==> config.mk <==
export PLATFORM = ihp-sg13g2
export DESIGN_NAME = mult_div_unit
export DESIGN_NICKNAME = d
export VERILOG_FILES = /design/src/rtl/mult_div_unit.sv
export SDC_FILE = /design/constraint.sdc
export NUM_CORES = 1
export LEC_CHECK = 0
export ABC_AREA = 1
export BUFFER_PORTS_ARGS = -buffer_cell sg13g2_buf_4
export CAP_MARGIN = 20
export CORE_ASPECT_RATIO = 2
export CORE_MARGIN = 20
export CORE_UTILIZATION = 60
export CTS_CLUSTER_DIAMETER = 80
export DETAILED_ROUTE_END_ITERATION = 10
export GPL_TIMING_DRIVEN = 0
export PLACE_DENSITY_LB_ADDON = 0.05
export SKIP_LAST_GASP = 1
export SLEW_MARGIN = 10
export SYNTH_ARGS = -nofsm -noshare
export SYNTH_HDL_FRONTEND = slang
export SYNTH_SLANG_ARGS = --single-unit
==> constraint.sdc <==
create_clock -name Clk -period 6.3 [get_ports Clk]
set_clock_uncertainty 0.1 [all_clocks]
set_input_delay 0.315 -clock Clk [delete_from_list [all_inputs] [get_ports Clk]]
set_output_delay 0.315 -clock Clk [all_outputs]
set_load 0.03 [all_outputs]
==> src/rtl/mult_div_unit.sv <==
// Iterative radix-2 multiply/divide unit with architectural HI/LO registers.
// 32 shift-add (multiply) or restoring (divide) iterations per operation, sign fixed up at the end.
module mult_div_unit (
    input  logic        Clk,
    input  logic        Rst_n,
    input  logic        Start,
    input  logic [1:0]  Op,
    input  logic [31:0] SrcA,
    input  logic [31:0] SrcB,
    input  logic        Flush,
    input  logic        WriteHi,
    input  logic        WriteLo,
    input  logic [31:0] WriteData,
    output logic        Busy,
    output logic        Done,
    output logic [31:0] Hi,
    output logic [31:0] Lo
);

    typedef enum logic [1:0] {
        S_IDLE = 2'd0,
        S_CALC = 2'd1,
        S_DONE = 2'd2
    } state_t;

    state_t      state_q, state_d;
    logic [5:0]  cnt_q, cnt_d;
    logic        busy_q, busy_d;
    logic        done_q, done_d;
    logic [31:0] hi_q, hi_d;
    logic [31:0] lo_q, lo_d;
    logic [31:0] wk_hi_q, wk_hi_d;
    logic [31:0] wk_lo_q, wk_lo_d;
    logic [31:0] mcand_q, mcand_d;
    logic        is_div_q, is_div_d;
    logic        neg_hi_q, neg_hi_d;
    logic        neg_lo_q, neg_lo_d;
    logic        bzero_q, bzero_d;

    // Operand magnitudes; 0x80000000 negates to itself, read as unsigned 2^31.
    logic        signed_op, sign_a, sign_b;
    logic [31:0] mag_a, mag_b;
    assign signed_op = ~Op[0];
    assign sign_a    = signed_op & SrcA[31];
    assign sign_b    = signed_op & SrcB[31];
    assign mag_a     = sign_a ? (32'd0 - SrcA) : SrcA;
    assign mag_b     = sign_b ? (32'd0 - SrcB) : SrcB;

    // One iteration of either algorithm.
    logic [32:0] mul_sum;
    logic [32:0] div_shift;
    logic        div_ge;
    logic [31:0] step_hi, step_lo;
    assign mul_sum   = {1'b0, wk_hi_q} + (wk_lo_q[0] ? {1'b0, mcand_q} : 33'd0);
    assign div_shift = {wk_hi_q, wk_lo_q[31]};
    assign div_ge    = div_shift >= {1'b0, mcand_q};
    always_comb begin
        if (is_div_q) begin
            step_hi = div_ge ? (div_shift[31:0] - mcand_q) : div_shift[31:0];
            step_lo = {wk_lo_q[30:0], div_ge};
        end else begin
            step_hi = mul_sum[32:1];
            step_lo = {mul_sum[0], wk_lo_q[31:1]};
        end
    end

    // Final sign correction applied on the last iteration.
    logic [63:0] prod, prod_fix;
    logic [31:0] res_hi, res_lo;
    assign prod     = {step_hi, step_lo};
    assign prod_fix = neg_lo_q ? (64'd0 - prod) : prod;
    always_comb begin
        if (is_div_q) begin
            res_hi = neg_hi_q ? (32'd0 - step_hi) : step_hi;
            res_lo = bzero_q ? 32'hFFFF_FFFF : (neg_lo_q ? (32'd0 - step_lo) : step_lo);
        end else begin
            res_hi = prod_fix[63:32];
            res_lo = prod_fix[31:0];
        end
    end

    always_comb begin
        state_d  = state_q;
        cnt_d    = cnt_q;
        busy_d   = busy_q;
        done_d   = 1'b0;
        hi_d     = hi_q;
        lo_d     = lo_q;
        wk_hi_d  = wk_hi_q;
        wk_lo_d  = wk_lo_q;
        mcand_d  = mcand_q;
        is_div_d = is_div_q;
        neg_hi_d = neg_hi_q;
        neg_lo_d = neg_lo_q;
        bzero_d  = bzero_q;
        case (state_q)
            S_IDLE: begin
                if (WriteHi) hi_d = WriteData;
                if (WriteLo) lo_d = WriteData;
                if (Start && !Flush) begin
                    state_d  = S_CALC;
                    busy_d   = 1'b1;
                    cnt_d    = 6'd0;
                    is_div_d = Op[1];
                    wk_hi_d  = 32'd0;
                    wk_lo_d  = Op[1] ? mag_a : mag_b;
                    mcand_d  = Op[1] ? mag_b : mag_a;
                    neg_lo_d = sign_a ^ sign_b;
                    neg_hi_d = Op[1] ? sign_a : (sign_a ^ sign_b);
                    bzero_d  = (SrcB == 32'd0);
                end
            end
            S_CALC: begin
                if (Flush) begin
                    state_d = S_IDLE;
                    busy_d  = 1'b0;
                end else begin
                    wk_hi_d = step_hi;
                    wk_lo_d = step_lo;
                    cnt_d   = cnt_q + 6'd1;
                    if (cnt_q == 6'd31) begin
                        state_d = S_DONE;
                        busy_d  = 1'b0;
                        done_d  = 1'b1;
                        hi_d    = res_hi;
                        lo_d    = res_lo;
                    end
                end
            end
            S_DONE: begin
                state_d = S_IDLE;
                if (WriteHi) hi_d = WriteData;
                if (WriteLo) lo_d = WriteData;
            end
            default: begin
                state_d = S_IDLE;
                busy_d  = 1'b0;
            end
        endcase
    end

    always_ff @(posedge Clk or negedge Rst_n) begin
        if (!Rst_n) begin
            state_q  <= S_IDLE;
            cnt_q    <= 6'd0;
            busy_q   <= 1'b0;
            done_q   <= 1'b0;
            hi_q     <= 32'd0;
            lo_q     <= 32'd0;
            wk_hi_q  <= 32'd0;
            wk_lo_q  <= 32'd0;
            mcand_q  <= 32'd0;
            is_div_q <= 1'b0;
            neg_hi_q <= 1'b0;
            neg_lo_q <= 1'b0;
            bzero_q  <= 1'b0;
        end else begin
            state_q  <= state_d;
            cnt_q    <= cnt_d;
            busy_q   <= busy_d;
            done_q   <= done_d;
            hi_q     <= hi_d;
            lo_q     <= lo_d;
            wk_hi_q  <= wk_hi_d;
            wk_lo_q  <= wk_lo_d;
            mcand_q  <= mcand_d;
            is_div_q <= is_div_d;
            neg_hi_q <= neg_hi_d;
            neg_lo_q <= neg_lo_d;
            bzero_q  <= bzero_d;
        end
    end

    assign Busy = busy_q;
    assign Done = done_q;
    assign Hi   = hi_q;
    assign Lo   = lo_q;

endmodule

# [After elaboration in Yosys (flattened, before gate mapping)]
# Index checks and enable logic that the tools add are counted.
[op_classes] addsub=8 order_cmp=1 n_eq_ne=9 n_mux=43 bitwise=5 n_reduce_logical=13
[op_table] op="2-to-1 mux 32 bit" count=23
[op_table] op="case mux 32 bit (2 select lines)" count=4
[op_table] op="subtractor 1 x 32 -> 32 bit (first input constant)" count=4
[op_table] op="2-to-1 mux 64 bit" count=1
[op_table] op="subtractor 1 x 64 -> 64 bit (first input constant)" count=1
[op_table] op="adder 32 x 32 -> 33 bit" count=1
[op_table] op=">= comparator 33 x 32 -> 1 bit" count=1
[op_table] op="logical NOT 32 bit" count=1
[op_table] op="subtractor 32 bit" count=1
[op_table] op="2-to-1 mux 6 bit" count=2
[op_table] op="case mux 6 bit (2 select lines)" count=1
[op_table] op="AND reduction 4 bit" count=2
[op_table] op="2-to-1 mux 1 bit" count=7
[op_table] op="adder 6 x 1 -> 6 bit (second input constant)" count=1
[op_table] op="== test 6 x 5 -> 1 bit (second input constant)" count=1
[op_table] op="2-to-1 mux 2 bit" count=3
[op_table] op="!= test 2 bit (second input constant)" count=3
[op_table] op="AND reduction 3 bit" count=2
[op_table] op="!= test 2 x 1 -> 1 bit (second input constant)" count=2
[op_table] op="case mux 2 bit (2 select lines)" count=1
[op_table] op="AND reduction 2 bit" count=2
[op_table] op="nonzero test 2 bit" count=2
[op_table] op="!= test 3 bit (second input constant)" count=1
[op_table] op="case mux 1 bit (3 select lines)" count=1
[op_table] op="other kinds (9)" count=11
[word_totals] regBits=174 inputBits=104 output_inout_bits=66 wordCells=92

# [Longest topological paths before layout]
[logic_depth] depth_word=10 depth_mapped=55 mapped_depth_nobuf=51

# [Least setup slack after synthesis]
# Ideal clock, no wire load.
[synth_path] kind="reg-to-reg" from="reg mcand_q[0]" to="reg hi_q[20] (netlist: Hi[20])" setup_ns=0.118 arrival_ns=3.336 t_required_ns=6.082 setup_slack_ns=2.746 path_stages_with_launch=51 path_buffers=4 synth_period_minus_slack_ns=3.554 cell_sequence="dfrbpq_1 > buf_8 > inv_1 > nor2_2 > o21ai_1 > nand2_2 > nand2_2 > nand2_2 > nand2_2 > nand3_1 > nand2_2 > nand3_1 > nand2_2 > nand3_1 > nand2_2 > nand3_1 > nand2_2 > nand3_1 > [15 not listed] > nand2_2 > nand2_2 > buf_8 > buf_16 > a21oi_2 > o21ai_1 > nand2_2 > nor2_2 > nand2_2 > nor2_2 > nand3_1 > nor2b_2 > nand2b_2 > buf_8 > nand3_1 > nand2b_1 > nand2_2 > nand2_2"
[synth_between] elab_chain_cells=9 elab_cells_between_ends=15 classes_between="add/sub: 4; order compare: 1; mux: 10"
[synth_lines] item="from (decl)" line="34" rtl="logic [31:0] mcand_q, mcand_d;"
[synth_lines] item="from (signal assigned)" line="166" rtl="mcand_q <= mcand_d;"
[synth_lines] item="2-to-1 mux 32 bit (tied with other cells)" line="54" rtl="assign mul_sum = {1'b0, wk_hi_q} + (wk_lo_q[0] ? {1'b0, mcand_q} : 33'd0);"
[synth_lines] item="adder 32 x 32 -> 33 bit or 2-to-1 mux 32 bit (tied branches)" line="54, 59"
[synth_lines] item="2-to-1 mux 32 bit" line="58" rtl="if (is_div_q) begin"
[synth_lines] item="subtractor 1 x 64 -> 64 bit or subtractor 1 x 32 -> 32 bit (tied branches)" line="71, 74"
[synth_lines] item="2-to-1 mux 64 bit or 2-to-1 mux 32 bit (tied branches)" line="71, 74"
[synth_lines] item="2-to-1 mux 32 bit (*)" line="73" rtl="if (is_div_q) begin"
[synth_lines] item="2-to-1 mux 32 bit (*)" line="121" rtl="if (cnt_q == 6'd31) begin"
[synth_lines] item="2-to-1 mux 32 bit (*)" line="114" rtl="if (Flush) begin"
[synth_lines] item="case mux 32 bit (2 select lines) (*)" line="96" rtl="case (state_q)"
[synth_lines] item="to (signal assigned)" line="162" rtl="hi_q <= hi_d;"
[synth_lines] item="to (decl)" line="30" rtl="logic [31:0] hi_q, hi_d;"
# Mark *: on every way between the ends. The rest lies on a longest branch, timed or not. The select of a mux whose other input is x is not followed.
# A chain may end at the register's enable or synchronous reset.

# [Worst setup path after layout]
[layout_path] from="reg mcand_q[0]" to="reg hi_q[28] (netlist: Hi[28])"
# The elaborated chain is that of the path after synthesis.

==> metrics.cfg <==
[run_status]
outcome = complete, but fails checks
violations = fanout limit

[worst_setup_path]
critPathKind = register to register
r2r_end = Hi[28]
cp.required_ns = 6.38
cp_common_cell = nand2_2
arrival_ns = 5.25
slowest_stage = a21oi_1
critical_path_peak_fanout = 8
critPathLaunchType = register
r2r_cells = 52
crit_path_max_incr_delay_ns = 0.26
rrSetupSlack_ns = 1.13
crit_path_end_kind = register
r2r_start = mcand_q[0]

[synth]
seq_area_frac_synth_pct = 29.31
avgSynthCellArea_um2 = 11.82
synthCells = 2461
yosys_warnings = 1
yosysUniqueCellTypes = 39
ys.flop_type = dfrbpq_1
syn_area_um2 = 29090
ys_seq_elements = 174
synth.net_count = 2565

[layout]
final_util_pct = 72.98
seqCellArea_um2 = 8524
layout.nets = 2915
syn2layout_area_growth_pct = 19.48
multi_input_area_um2 = 16470
layout_common_cells = 389 x nand2_1, 275 x inv_1, 263 x nor2_1
final_cell_area_um2 = 34750
nFillCells = 2419
diodes = 0
drive_gt1_share_pct = 15.16
layout_commonest_cell = nand2_1

[drt]
avgRoutedWirePerCell_um = 33.74
drc_errors = 0
via_count = 19700
avgViaCountPerCell = 6.977
ant_nets = 0
drt_iter0_markers = 2122
wl_um = 95260
drt_pass1_iterations = 5

[floorplan]
start_util_pct = 61.08
placementRows = 81
die_h_um = 351.4
die_area_um2 = 68760
core_area_um2 = 47620
io_pins = 170
die_w_um = 195.7
tap_cells = 0

[cts]
cts_resized = 0
clock_latency_ns = 0.31
cts_setup_buffers = 0
clk_pin_slew_worst_paths_ns = 0.02
cts_sinks = 174
cts_inserted_buffers = 49
cts_hold_buf = 0
clockBufferDepth = 3
cts-root-buf = buf_16
cts_htree_levels = 5
cts_tree = built

[power]
cellPowerDensity_nw_per_um2 = 203.8
p_sw_share_pct = 38.86
clock_power_share_pct = 22.4
combinationalPowerShare_pct = 47.9
p_leak_nw = 1037
pwr-share-seq_pct = 29.7
irDropWorstVdd_mv = 4.873
p_int_mw = 4.328
p_switching_mw = 2.752

[hold_path]
min_path_type = input port to register
min_from = SrcB[30]
whs_endpoint = bzero_q
holdPathStages = 4

[sta]
fmax_mhz = 193.3
worst_slew_pin_slew_ns = 0.7692
hold_viol_final = 0
setup_tns_ns = 0
maxSlewHeadroom_pct = 69.32
drv_fanout = 1
finalWorstSetupSlack_ns = 1.128
slew_viol_final = 0
min_period_over_period_pct = 82.10
rsz0062_at_grt = no
setup_viol_count_final = 0
post-route-min-period_ns = 5.172

[grt]
grt_max_degree = 17
grt_overflow = 0
grt_pass1_vias = 17500
antenna_found_initial = 0
grt_pass1_wl_um = 136100
grtUsageTotal_pct = 18.13

[placed_design]
portBuffers = 165
gp_congestion = 0.6032
dp_hpwl_um = 80620
dp_slack_ns = 1.253
place_area_um2 = 32450

[job]
drv_cap = 0

==> per-layer routing <==
metal,GRT usage (%),wire (um),up-vias
Metal1,-,-,8826
Metal2,46.21,41300,8933
Metal3,22.32,33570,1847
Metal4,7.770,19830,89
Metal5,0.08550,553,-
==> per-stage QoR <==
step | hold slack, ns | std cells | power (mW)
6_report | 0.1589 | 2823 | 7.081
5_1_grt | 0.1559 | 2823 | 7.386
4_1_cts | 0.1291 | 2823 | 7.005
3_5_place_dp | 0.1858 | 2760 | 5.403
3_3_place_gp | 0.1833 | 2626 | 5.270
2_1_floorplan | 0.1720 | 2461 | 4.260
==> cell families (layout without fill, tap and decap cells) <==
logic type | after synthesis | in the layout | share of synthesized area (%)
AND/OR/NAND/NOR | 1179 | 1179 | 34.05
buffers and inverters | 467 | 829 | 14.07
flip-flops | 174 | 174 | 29.31
XOR/XNOR | 94 | 94 | 4.691
AO/OA/AOI/OAI | 547 | 547 | 17.88
==> state kept, by name, summed over array words and instances, names as in the netlist <==
signal	count
bzero_q	1
neg_hi_q	1
is_div_q	1
Hi	32
neg_lo_q	1
Done	1
mcand_q	32
Lo	32
cnt_q	6
state_q	2
Busy	1
wk_lo_q	32
wk_hi_q	32
==> how the worst max path moves through the flow <==
stage / end / depth (start not counted) / startpoint
finish: Hi[28] / 52 / mcand_q[0]
global placement: Hi[28] / 50 / mcand_q[0]
CTS: Hi[28] / 52 / mcand_q[0]
detailed placement: Hi[28] / 52 / mcand_q[0]
floorplan: Hi[20] / 50 / mcand_q[0]
global route: Hi[28] / 50 / wk_hi_q[1]
==> synth_stat cells (all sizes together), types with 2 or more instances <==
cell type    n  area share [%]
and2         5            0.16
nand3b      19            0.83
a21o        18            0.79
xor2        24             1.2
nor4        21            0.79
nand3      123             3.8
nand2b      66             2.1
and3        13            0.57
nor2       280             7.2
or2          5            0.16
dfrbpq     174              29
nor2b       75             2.4
a22oi       63             2.3
nand2      463              12
nor3        95             3.0
inv        290             5.7
nand4       11            0.41
a21oi      203             6.5
or3          2           0.087
xnor2       70             3.5
o21ai      262             8.2
buf        177             8.4
==> critical path, delay by kind of cell, from the launching register on <==
| kind | cells | cell delay (ns) |
|---|---|---|
| simple gates | 43 | 3.45 |
| flops | 1 | 0.18 |
| buf+inv | 7 | 0.93 |
| compound gates | 2 | 0.37 |
==> power groups by stage <==
stage | Clock, mW | Combinational, mW | Sequential, mW
floorplan | 0 | 2.05 | 2.21
global placement | 0 | 3.17 | 2.10
detailed placement | 0 | 3.29 | 2.11
CTS | 1.58 | 3.32 | 2.10
global route | 1.63 | 3.63 | 2.12
finish | 1.59 | 3.39 | 2.10
==> layout make-up <==
cell class              count  share of cell area [%]
clock inverters            14                  0.2193
repair buffers            299                   9.690
clock buffers              49                   6.396
flip-flops and latches    174                   24.53
multi-input cells        1820                   47.39
plain buffers             177                   7.043
inverters                 290                   4.735
Note: power is estimated with default switching activity, not from simulation.
